File: src/rtl/motor_ramp.sv
// motor_ramp: command stage ahead of the dual-motor PWM driver.
// Latches target speed/direction words and slews each motor's duty toward its
// target by STEP every TICK_DIV clocks. A reversal always ramps through zero.
// Every tick that changes either motor emits one full word on the write channel.
// Optional feature: define RAMP_ESTOP_EN to add the estop input, which forces
// both duties to zero and emits an immediate write tagged 4'hE.
module motor_ramp #(
  parameter int PWM_W    = 11,
  parameter int TICK_DIV = 50000,
  parameter int STEP     = 64
) (
  input  logic                     clk,
  input  logic                     rst,
  input  logic [3:0]               cmd_ctrl,
  input  logic [2*(PWM_W+1)-1:0]   cmd_data,
  input  logic                     cmd_wr,
  output logic [3:0]               out_ctrl,
  output logic [2*(PWM_W+1)-1:0]   out_data,
  output logic                     out_wr,
`ifdef RAMP_ESTOP_EN
  input  logic                     estop,
`endif
  output logic                     busy
);

  // One motor field is {dir, pwm}; the packed word holds motor 2 above motor 1.
  localparam int MW    = PWM_W + 1;
  localparam int WW    = 2 * MW;
  localparam int CNT_W = (TICK_DIV > 2) ? $clog2(TICK_DIV) : 1;
  localparam logic [CNT_W-1:0] TICK_LAST = CNT_W'(TICK_DIV - 1);

  logic [CNT_W-1:0] tick_cnt;
  logic [WW-1:0]    cur_word;
  logic [WW-1:0]    tgt_word;
  logic [3:0]       tag;
  logic             tick;

  logic [WW-1:0]    nxt_word;
  logic [WW-1:0]    cur_after;
  logic [WW-1:0]    tgt_after;
  logic [WW-1:0]    data_after;
  logic [3:0]       ctrl_after;
  logic [3:0]       tag_after;
  logic             wr_after;
  logic [CNT_W-1:0] cnt_after;

  // One ramp step for a single motor field. The arithmetic is one bit wider
  // than the duty so differences and sums never wrap.
  function automatic logic [MW-1:0] step_motor(input logic [MW-1:0] cur,
                                               input logic [MW-1:0] tgt);
    logic             cd;
    logic             td;
    logic [PWM_W:0]   c;
    logic [PWM_W:0]   t;
    logic [PWM_W:0]   s;
    logic [PWM_W:0]   d;
    logic             nd;
    logic [PWM_W:0]   np;
    cd = cur[PWM_W];
    td = tgt[PWM_W];
    c  = {1'b0, cur[PWM_W-1:0]};
    t  = {1'b0, tgt[PWM_W-1:0]};
    s  = (PWM_W+1)'(STEP);
    d  = '0;
    nd = cd;
    np = c;
    if (cd != td) begin
      // Wrong direction: bleed duty to zero first, then flip the direction.
      if (c != '0) np = (c > s) ? (c - s) : '0;
      else         nd = td;
    end else if (c < t) begin
      d  = t - c;
      np = (d > s) ? (c + s) : t;
    end else if (c > t) begin
      d  = c - t;
      np = (d > s) ? (c - s) : t;
    end
    return {nd, np[PWM_W-1:0]};
  endfunction

`ifdef RAMP_ESTOP_EN
  logic estop_q;

  // Zero both duty fields of a packed word while keeping the direction bits.
  function automatic logic [WW-1:0] clear_pwm(input logic [WW-1:0] w);
    logic [WW-1:0] r;
    r = '0;
    r[PWM_W]      = w[PWM_W];
    r[MW + PWM_W] = w[MW + PWM_W];
    return r;
  endfunction
`endif

  assign tick = (tick_cnt == TICK_LAST);

  // Candidate next duty/direction for both motors, from pre-edge state.
  always_comb begin
    nxt_word = cur_word;
    for (int m = 0; m < 2; m++) begin
      nxt_word[m*MW +: MW] = step_motor(cur_word[m*MW +: MW], tgt_word[m*MW +: MW]);
    end
  end

  // Post-edge values of every register; estop overrides the normal path.
  always_comb begin
    cnt_after  = tick ? '0 : tick_cnt + 1'b1;
    cur_after  = tick ? nxt_word : cur_word;
    tgt_after  = cmd_wr ? cmd_data : tgt_word;
    tag_after  = cmd_wr ? cmd_ctrl : tag;
    wr_after   = tick && (nxt_word != cur_word);
    data_after = wr_after ? nxt_word : out_data;
    ctrl_after = wr_after ? tag_after : out_ctrl;
`ifdef RAMP_ESTOP_EN
    if (estop) begin
      cnt_after  = '0;
      cur_after  = clear_pwm(cur_word);
      tgt_after  = clear_pwm(tgt_word);
      tag_after  = tag;
      wr_after   = !estop_q;
      data_after = estop_q ? out_data : clear_pwm(cur_word);
      ctrl_after = estop_q ? out_ctrl : 4'hE;
    end
`endif
  end

  // State, output and busy registers with synchronous reset.
  always_ff @(posedge clk) begin
    if (rst) begin
      tick_cnt <= '0;
      cur_word <= '0;
      tgt_word <= '0;
      tag      <= '0;
      out_wr   <= 1'b0;
      out_data <= '0;
      out_ctrl <= '0;
      busy     <= 1'b0;
    end else begin
      tick_cnt <= cnt_after;
      cur_word <= cur_after;
      tgt_word <= tgt_after;
      tag      <= tag_after;
      out_wr   <= wr_after;
      out_data <= data_after;
      out_ctrl <= ctrl_after;
      busy     <= (cur_after != tgt_after);
    end
  end

`ifdef RAMP_ESTOP_EN
  // Remember the previous estop level so only its first cycle forces a write.
  always_ff @(posedge clk) begin
    if (rst) estop_q <= 1'b0;
    else     estop_q <= estop;
  end
`endif

endmodule

File: config.mk
export PLATFORM = ihp-sg13g2
export DESIGN_NAME = motor_ramp
export DESIGN_NICKNAME = d
export VERILOG_FILES = /design/src/rtl/motor_ramp.sv
export SDC_FILE = /design/constraint.sdc
export NUM_CORES = 1
export LEC_CHECK = 0
export ABC_CLOCK_PERIOD_IN_PS = 2960
export BUFFER_PORTS_ARGS = -buffer_cell sg13g2_buf_2
export CAP_MARGIN = 40
export CELL_PAD_IN_SITES_DETAIL_PLACEMENT = 1
export CELL_PAD_IN_SITES_GLOBAL_PLACEMENT = 1
export CORE_MARGIN = 17
export CORE_UTILIZATION = 49
export CTS_CLUSTER_SIZE = 5
export DETAILED_ROUTE_END_ITERATION = 7
export GPL_TIMING_DRIVEN = 0
export PLACE_DENSITY_LB_ADDON = 0.1
export RECOVER_POWER = 25
export SYNTH_ARGS = -nofsm -noshare
export SYNTH_HDL_FRONTEND = slang
export SYNTH_SLANG_ARGS = --single-unit
File: constraint.sdc
create_clock -name clk -period 2.96 [get_ports clk]
set_input_delay 0.592 -clock clk [delete_from_list [all_inputs] [get_ports clk]]
set_output_delay 0.592 -clock clk [all_outputs]
set_load 0.005 [all_outputs]
==> impl_metrics.yaml, run 1 <==
timing:
  setup_viol: 28
  setup_ws_ps: -149
  hold_viol_final: 0
  final_max_slew_viol_count: 0
  post-route-min-period_ps: 3110
  drv_fanout: 1
  max_freq_ghz: 0.322
  skew_ps: 14.7
  finalCritPeriodShare: 1.05
  slew_headroom: 0.844
  worst_slew_pin_slew_ps: 391
  rsz0062_at_grt: "true"
global_route:
  antenna_found_initial: 0
  grt_usage: 0.145
  grt-ovfl-total: 0
  grt_max_degree: 17
  grt_pass1_vias: 11200
  grt_pass1_wl_mm: 80.6
setup_path:
  cp.required_ps: 3130
  crit_family: "simple AND/OR/NAND/NOR gates"
  cp_max_fo: 8
  arrival_ps: 3280
  regToRegEndpoint: "busy"
  crit_start: "cur_word[12]"
  r2r_slack_ps: -150
  worstSetupPathType: "reg -> reg"
  worst-path-buf-inv: 7
  max_stage_delay_ps: 210
  worstSetupStartpointType: "flop"
  r2r_start: "cur_word[12]"
  path_common_cell: "a221oi_1"
  cp_num_cells: 21
  worst_path_max_delay_cell: "and4_1"
  worstPathCellList: "buf_8, nand2b_1, a221oi_1, buf_4, o21ai_1, o21ai_1, buf_2, buf_2, a221oi_1, a22oi_1, and4_1, a22oi_1, buf_4, buf_16, nor3_2, buf_8, a221oi_1, nor4_2, nand4_1, nor4_2, a21oi_2"
  end_kind: "flop"
  critPathCapture: "busy"
  reg2regPathDepth: 21
yosys:
  ys_types: 39
  avgSynthCellArea_um2: 12.6
  yosysTopAreaCellShare: 0.282
  yosys_warnings: 1
  synth_flop_cell: "dfrbpq_1"
  ys_ff_latch: 98
  syn-cell-area_um2: 17000
  seq_area_frac_synth: 0.282
  synth_top_area_cell: "dfrbpq_1"
  synth_area_leaders: "dfrbpq_1 (28%), o21ai_1 (6.7%), a21oi_1 (6.7%)"
  netlist_instances: 1349
route:
  vias_per_cell: 6.89
  drc_errors: 0
  ant_nets: 0
  wl_per_cell_um: 34.0
  vias: 11700
  drt_iter0_markers: 982
  finalWirelength_mm: 57.9
  drt_pre_antenna_iters: 5
final_layout:
  final_cell_mix: "buf_1 (220), o21ai_1 (126), nor2_1 (124)"
  fillCellCount: 2523
  drive_gt1_frac: 0.133
  area_growth_pct: 23.6
  fin_area_um2: 21100
  diodes: 0
  nets: 1725
  final_common_cell: "buf_1"
cts:
  insertion_delay_ps: 310
  clock_sinks: 98
  cts_buffer_depth: 2
  cts-buffers-inserted: 17
  cts_tree: "built"
  hold_buffers: 0
  cts_root_buffer: "buf_8"
  htree_levels: 4
  clk_pin_slew_ps: 30
floorplanning:
  start_util: 0.505
  ios: 61
  design.core.area_um2: 33700
  tapCellCount: 0
  dieWidth_um: 220
  die_h_um: 220
  dieArea_um2: 48600
  floorplan.rows: 48
placed_design:
  port-buffer-count: 58
  place_hpwl_mm: 42.9
  gp_congestion: 0.531
  place_ws_ps: -687
  placed_cell_area_um2: 18800
pwr:
  p_int_mw: 3.00
  power_density_nw_per_um2: 188
  switching_share: 0.245
  power_frac_seq: 0.461
  p_switching_mw: 0.971
  p_comb_frac: 0.212
  power.leakage_nw: 705
  ir_drop_mv: 3.24
  p_clk_frac: 0.328
run_status:
  status: "complete, but fails checks"
  violations: "fanout limit, setup timing"
run:
  maxCapViolations: 0
hold_path:
  hold_path.class: "reg -> reg"
  min_path_cells: 1
[worst min-delay path by stage]
| stage | end | slack, ps | startpoint |
|---|---|---|---|
| 6_report | tick_cnt[0] | 300 | tick_cnt[0] |
| 3_5_place_dp | out_data[10] | 300 | out_data[10] |
| 2_1_floorplan | tick_cnt[0] | 270 | tick_cnt[0] |
| 5_1_grt | tick_cnt[0] | 320 | tick_cnt[0] |
| 3_3_place_gp | tick_cnt[0] | 290 | tick_cnt[0] |
| 4_1_cts | tick_cnt[0] | 310 | tick_cnt[0] |
[final cells by class]
| class | count | area (um^2) | share of cell area |
|---|---|---|---|
| plain buffers | 118 | 1320 | 0.0627 |
| clock buffers | 17 | 749 | 0.0356 |
| clock inverters | 14 | 76.2 | 0.00362 |
| inverters | 55 | 308 | 0.0147 |
| multi-input cells | 1070 | 10800 | 0.515 |
| flip-flops and latches | 98 | 4820 | 0.229 |
| tie cells | 98 | 711 | 0.0338 |
| repair buffers | 236 | 2240 | 0.106 |
[Yosys cell counts (23+ instances only)]
cell / number
and2_1: 26
a221oi_1: 39
nor3_1: 45
nand3_1: 71
nor2_1: 127
dfrbpq_1: 98
mux2_1: 23
xnor2_1: 31
nand2_1: 130
inv_1: 55
a21o_1: 41
nand2b_1: 42
nand4_1: 26
a21oi_1: 125
buf_1: 71
nor2b_1: 50
o21ai_1: 126
buf_2: 26
a22oi_1: 32
[layer usage]
| metal | GRT usage | routed length, um | vias to the layer above |
|---|---|---|---|
| Metal1 | - | - | 5415 |
| Metal2 | 0.341 | 27400 | 5647 |
| Metal3 | 0.243 | 25700 | 668 |
| Metal4 | 0.00803 | 4610 | 19 |
| Metal5 | 0 | 249 | - |
[power groups by stage]
stage               clock network [mW]  logic [mW]  registers, mW
global placement                     0       0.622           1.84
global route                      1.35       0.890           1.83
detailed placement                   0       0.659           1.84
CTS                               1.30       0.713           1.83
finish                            1.30       0.840           1.83
floorplan                            0       0.454           1.84
[state kept, by name (all words and copies together) (netlist names)]
signal and flops:
out_wr 1, out_ctrl 4, tag 4, tgt_word 24, out_data 24, busy 1
cur_word 24, tick_cnt 16
[cell families after synthesis]
| family | synth area share |
|---|---|
| AND/OR/NAND/NOR | 0.339 |
| other | 0.000426 |
| multiplexers | 0.0245 |
| flip-flops | 0.282 |
| buffers and inverters | 0.0932 |
| AO/OA/AOI/OAI | 0.220 |
| XOR/XNOR | 0.0418 |
[metrics by stage]
step	total power [mW]	hold slack (ps)	instances	setup TNS [ps]	util
finish	3.97	300	1706	-1720	0.625
global route	4.07	317	1706	-5920	0.625
CTS	3.84	307	1647	0	0.601
detailed placement	2.50	295	1581	-14030	0.559
global placement	2.47	290	1504	-438	0.542
floorplan	2.30	270	1446	0	-
[what timing repair did]
item / in CTS / in global routing
pin swaps: 47 / 63
gates resized for setup: 86 / 58
setup endpoints to repair: 36 / 30
setup buffers: 39 / 61
No activity file was read; power rests on OpenSTA's default activity.
==> run 2: changes to the inputs <==
- ABC_CLOCK_PERIOD_IN_PS: 2960 -> 3600
- CORE_UTILIZATION: 49 -> 50
- TNS_END_PERCENT: default -> 100
- clock period: 2.96 -> 3.6 ns (I/O delays scaled with it)
==> run 2 against run 1 <==
Against the previous run: the flow finishes with violations (fanout limit); critical path depth unchanged; core utilization shrank 3.3 points; clock power shrank 18%; sequential power down 18%; global-route usage shrank 0.056 points; routed wire length down 8.3%; cell count down 4.7%; worst setup slack better by 310 ps; largest power group unchanged.
==> impl_metrics.yaml, run 2 (synthesized netlist as in run 1, its figures left out) <==
run_status:
  status: "complete, but fails checks"
  violations: "fanout limit"
setup_path:
  crit_start: "cur_word[3]"
  end_kind: "flop"
  max_stage_delay_ps: 230
  worst_path_max_delay_cell: "a21oi_1"
  r2r_slack_ps: 160
  arrival_ps: 3610
  worstPathCellList: "buf_16, buf_1, xnor2_1, and3_2, a221oi_1, a21oi_1, nand2b_1, nand4_1, a221oi_1, buf_2, buf_1, nand2_1, a221oi_1, a21oi_2, mux2_1, and3_1, buf_4, buf_8, buf_1, o21ai_1, a21oi_1"
  cp_max_fo: 8
  regToRegEndpoint: "out_data[4]"
  r2r_start: "cur_word[3]"
  reg2regPathDepth: 21
  worstSetupPathType: "reg -> reg"
  critPathCapture: "out_data[4]"
  worstSetupStartpointType: "flop"
  cp.required_ps: 3770
route:
  ant_nets: 0
  drc_errors: 0
  finalWirelength_mm: 53.2
  wl_metal3_mm: 24.7
  drt_pre_antenna_iters: 5
  route.metal4.wl_mm: 3.09
  top_layer: "Metal5"
  drt_iter0_markers: 739
  vias: 11000
  metal2_length_mm: 25.2
  vias_per_cell: 6.74
  wl_per_cell_um: 32.7
cts:
  cts-buffers-inserted: 17
  clock_sinks: 98
  htree_levels: 4
  insertion_delay_ps: 310
  hold_buffers: 0
  cts_buffer_depth: 2
  cts_root_buffer: "buf_8"
  cts_tree: "built"
  clk_pin_slew_ps: 30
final_layout:
  fin_util: 0.591
  final_common_cell: "buf_1"
  drive_gt1_frac: 0.0843
  final_cells: 1625
  fillCellCount: 2535
  diodes: 0
  multiInputGateArea_um2: 10600
  area_growth_pct: 15.8
  ff_latch_area_um2: 4800
  reg_top3: "cur_word (24), out_data (24), tgt_word (24)"
  nets: 1644
  final_cell_mix: "buf_1 (180), nand2_1 (130), nor2_1 (127)"
timing:
  finalSetupTns_ps: 0
  post-route-min-period_ps: 3440
  setup_viol: 0
  slew_headroom: 0.750
  worst_slew_pin_slew_ps: 627
  max_freq_ghz: 0.291
  drv_fanout: 1
  finalCritPeriodShare: 0.955
  hold_viol_final: 0
  final_max_slew_viol_count: 0
  skew_ps: 14.7
floorplanning:
  start_util: 0.511
  ios: 61
  tapCellCount: 0
  dieWidth_um: 219
  design.core.area_um2: 33400
  dieArea_um2: 47800
  floorplan.rows: 48
  die_h_um: 219
run:
  maxCapViolations: 0
pwr:
  power_density_nw_per_um2: 159
  p_comb_frac: 0.183
  p_int_mw: 2.38
  power_frac_seq: 0.478
  ir_drop_mv: 7.66
  p_switching_mw: 0.758
  p_clk_frac: 0.339
  switching_share: 0.241
  power.leakage_nw: 765
placed_design:
  port-buffer-count: 58
  place_hpwl_mm: 42.7
  gp_congestion: 0.521
  place_inst: 1582
global_route:
  grt_pass1_wl_mm: 79.6
  grt_max_degree: 17
  antenna_found_initial: 0
  grt-ovfl-total: 0
  grt_pass1_vias: 11100
  grt_usage: 0.145
hold_path:
  hold_path.class: "reg -> reg"
## run 2: cell types whose count changed in the layout (fill, tap and decap cells not counted), moves of 8 or more
cell | before | now
buf_1 | 220 | 180
buf_2 | 85 | 64
buf_16 | 26 | 17
buf_8 | 20 | 12
dfrbpq_1 | 90 | 98
dfrbpq_2 | 8 | 0
## run 2: what timing repair did
item	4_1_cts	5_1_grt
cloned	0	0
setup endpoints to repair	1	28
gates resized for setup	0	10
pin swaps	1	7
setup buffers	1	11
## run 2: metrics by stage
stage / area [um^2] / worst slack, ps / power, mW / hold WS, ps
2_1_floorplan: 17700 / 933 / 1.89 / 270
3_3_place_gp: 18300 / 125 / 2.03 / 288
3_5_place_dp: 18800 / -155 / 2.06 / 290
4_1_cts: 19700 / 2.03 / 3.12 / 299
5_1_grt: 19700 / -17.4 / 3.24 / 313
6_report: 19700 / 162 / 3.14 / 296
## run 2: layout make-up
type | instances | area share
clock buffer | 17 | 0.0380
clock inverter | 14 | 0.00386
sequential | 98 | 0.243
inverter | 55 | 0.0152
multi-input combinational | 1070 | 0.540
timing repair buffer | 148 | 0.0583
tie | 98 | 0.0361
buffer | 125 | 0.0653
## run 2: how the worst min path moves through the flow
| stage | startpoint | endpoint | slack, ps | cells after the start |
|---|---|---|---|---|
| 2_1_floorplan | tick_cnt[0] | tick_cnt[0] | 270 | 1 |
| 3_3_place_gp | tick_cnt[0] | tick_cnt[0] | 290 | 1 |
| 6_report | tick_cnt[0] | tick_cnt[0] | 300 | 1 |
| 5_1_grt | tick_cnt[0] | tick_cnt[0] | 310 | 1 |
| 3_5_place_dp | tick_cnt[0] | tick_cnt[0] | 290 | 1 |
| 4_1_cts | tick_cnt[0] | tick_cnt[0] | 300 | 1 |
## run 2: metal layers
metal,vias to the layer above,GRT usage
Metal2,5168,0.344
Metal1,5241,-
Metal4,19,0.00506
Metal3,532,0.241
Metal5,-,0.000726
## run 2: worst max-delay path: cells and delay by family (launching register included)
kind | cells | cell delay (ps)
muxes | 1 | 180
DFF | 1 | 210
and+or+nand+nor | 5 | 690
buffers and inverters | 7 | 960
AOI/OAI and AO/OA | 7 | 1070
xor gates and xnor gates | 1 | 180
## run 2: power groups by stage
stage               Combinational, mW  Sequential, mW  Clock (mW)
finish                          0.575            1.50        1.07
floorplan                       0.373            1.51           0
CTS                             0.549            1.50        1.07
detailed placement              0.541            1.52           0
global route                    0.616            1.50        1.12
global placement                0.510            1.52           0
==> run 3: changes to the inputs <==
- ABC_CLOCK_PERIOD_IN_PS: 3600 -> 2900
- CORE_UTILIZATION: 50 -> 44
- RECOVER_POWER: 25 -> 100
- REMOVE_ABC_BUFFERS: default -> 1
- clock period: 3.6 -> 2.9 ns (I/O delays scaled with it)
==> run 3 against run 2 <==
Against the previous run: the run ends with fanout limit, setup timing unresolved; fmax is 12% higher; register-to-register slack got worse by 340 ps; via count is 1.6% higher; first-iteration DRC count up 19%; die area is 11% higher; sequential power rose by 25%; critical path depth stayed put; critical path type unchanged; power up 29%; sequential share of layout area is 1.2 points lower.
==> impl_metrics.yaml, run 3 (synthesized netlist as in run 1, its figures left out) <==
run_status:
  status: "complete, but fails checks"
  violations: "fanout limit, setup timing"
route:
  wl_per_cell_um: 33.1
  drt_pre_antenna_iters: 5
  vias: 11100
  vias_per_cell: 6.71
  drc_errors: 0
  drt_iter0_markers: 878
  ant_nets: 0
  finalWirelength_mm: 54.9
run:
  maxCapViolations: 0
timing:
  finalCritPeriodShare: 1.06
  setup_viol: 30
  post-route-min-period_ps: 3070
  skew_ps: 20.9
  drv_fanout: 1
  rsz0062_at_grt: "true"
  setup_ws_ps: -173
  max_freq_ghz: 0.325
  hold_viol_final: 0
  slew_headroom: 0.748
  final_max_slew_viol_count: 0
  worst_slew_pin_slew_ps: 632
final_layout:
  diodes: 0
  final_common_cell: "buf_1"
  area_growth_pct: 22.1
  reg_top3: "cur_word (24), out_data (24), tgt_word (24)"
  fin_util: 0.549
  final_cell_mix: "buf_1 (191), o21ai_1 (126), nand2_1 (123)"
  nets: 1680
  fin_area_um2: 20800
  drive_gt1_frac: 0.138
global_route:
  use_metal2: 0.300
  grt-busiest-layer: "Metal2"
  grt_util_metal4: 0.00317
  metal3_usage: 0.221
  grt_max_degree: 17
  antenna_found_initial: 0
  grt-ovfl-total: 0
  grt_pass1_vias: 11100
  grt_usage: 0.129
  grt_pass1_wl_mm: 79.8
placed_design:
  placed_cell_area_um2: 17900
  port-buffer-count: 60
  gp_congestion: 0.498
  place_hpwl_mm: 41.1
setup_path:
  worst-path-buf-inv: 7
  arrival_ps: 3270
  max_stage_delay_ps: 220
  worst_path_max_delay_cell: "dfrbpq_1"
  cp_max_fo: 8
  end_kind: "flop"
  worstSetupPathType: "reg -> reg"
  worstPathCellList: "buf_2, xnor2_1, nand3_1, nor2_1, o21ai_1, buf_2, buf_1, a21o_1, a22oi_1, nand4_1, buf_1, mux2_1, nand2_2, a21o_1, a221oi_1, nand3_1, buf_4, buf_16, nand2_2, buf_8, mux2_1"
  cp.required_ps: 3100
  crit_family: "buffers and inverters"
  worstSetupStartpointType: "flop"
pwr:
  p_comb_frac: 0.211
  power.leakage_nw: 995
  p_clk_frac: 0.327
  power_frac_seq: 0.462
  p_int_mw: 3.07
  power_density_nw_per_um2: 196
  ir_drop_mv: 5.53
  switching_share: 0.244
  p_switching_mw: 0.994
cts:
  cts_tree: "built"
  cts-buffers-inserted: 17
  htree_levels: 4
  cts_buffer_depth: 2
  clock_sinks: 98
  insertion_delay_ps: 310
  clk_pin_slew_ps: 30
  cts_root_buffer: "buf_8"
floorplanning:
  tapCellCount: 0
  floorplan.rows: 51
  dieWidth_um: 231
  start_util: 0.450
  design.core.area_um2: 37800
  ios: 61
  dieArea_um2: 53300
  die_h_um: 231
hold_path:
  hold_path.class: "reg -> reg"
run 3: routing by layer:
layer | vias up | wire [um]
Metal5 | - | 379
Metal4 | 26 | 2990
Metal3 | 463 | 25800
Metal2 | 5334 | 25700
Metal1 | 5317 | -
run 3: timing repair:
item / in CTS / in global routing
pin swaps: 55 / 75
endpoints found under the setup margin: 49 / 30
hold buffers: 0 / 0
resized for setup: 139 / 77
endpoints found under the hold margin: 0 / 0
setup buffers: 81 / 59
run 3: path summary, 6_finish.rpt:
kind                                   start          end  slack (ps)  cells after the start
worst max-delay path            cur_word[19]  out_ctrl[3]        -170                     21
worst min-delay path             tick_cnt[0]  tick_cnt[0]         300                      1
worst max register to register  cur_word[19]  out_ctrl[3]        -170                     21
worst min register to register   tick_cnt[0]  tick_cnt[0]         300                      1
run 3: metrics by stage:
stage / TNS (ps) / instances / total power, mW / hold slack, ps / setup WS [ps]
floorplan: -5130 / 1321 / 2.27 / 270 / -428
global placement: -60910 / 1381 / 2.45 / 288 / -1950
detailed placement: -39160 / 1503 / 2.50 / 291 / -1590
CTS: 0 / 1609 / 3.93 / 302 / 0.274
global route: -4320 / 1661 / 4.19 / 314 / -233
finish: -2530 / 1661 / 4.07 / 300 / -173
run 3: worst register-to-register path, stage delays in order (launching register included):
cell and delay (ps):
dfrbpq_1 220, buf_2 160, xnor2_1 180, nand3_1 180
nor2_1 100, o21ai_1 60, buf_2 110, buf_1 80
a21o_1 110, a22oi_1 140, nand4_1 190, buf_1 130
mux2_1 160, nand2_2 70, a21o_1 150, a221oi_1 220
nand3_1 180, buf_4 140, buf_16 90, nand2_2 60
buf_8 100, mux2_1 150
run 3: power by group through the flow:
stage	sequential, mW	combinational (mW)	clock (mW)
2_1_floorplan	1.90	0.379	0
3_3_place_gp	1.91	0.547	0
3_5_place_dp	1.89	0.614	0
4_1_cts	1.88	0.703	1.35
5_1_grt	1.88	0.912	1.40
6_report	1.88	0.857	1.33
run 3: layout make-up:
cell class	count	area, um^2
clock buffer	17	749
clock inverter	14	76.2
fill	2811	17000
inverter	55	308
multi-input combinational	1070	10900
sequential	98	4820
tie	98	711
timing repair buffer	309	3210
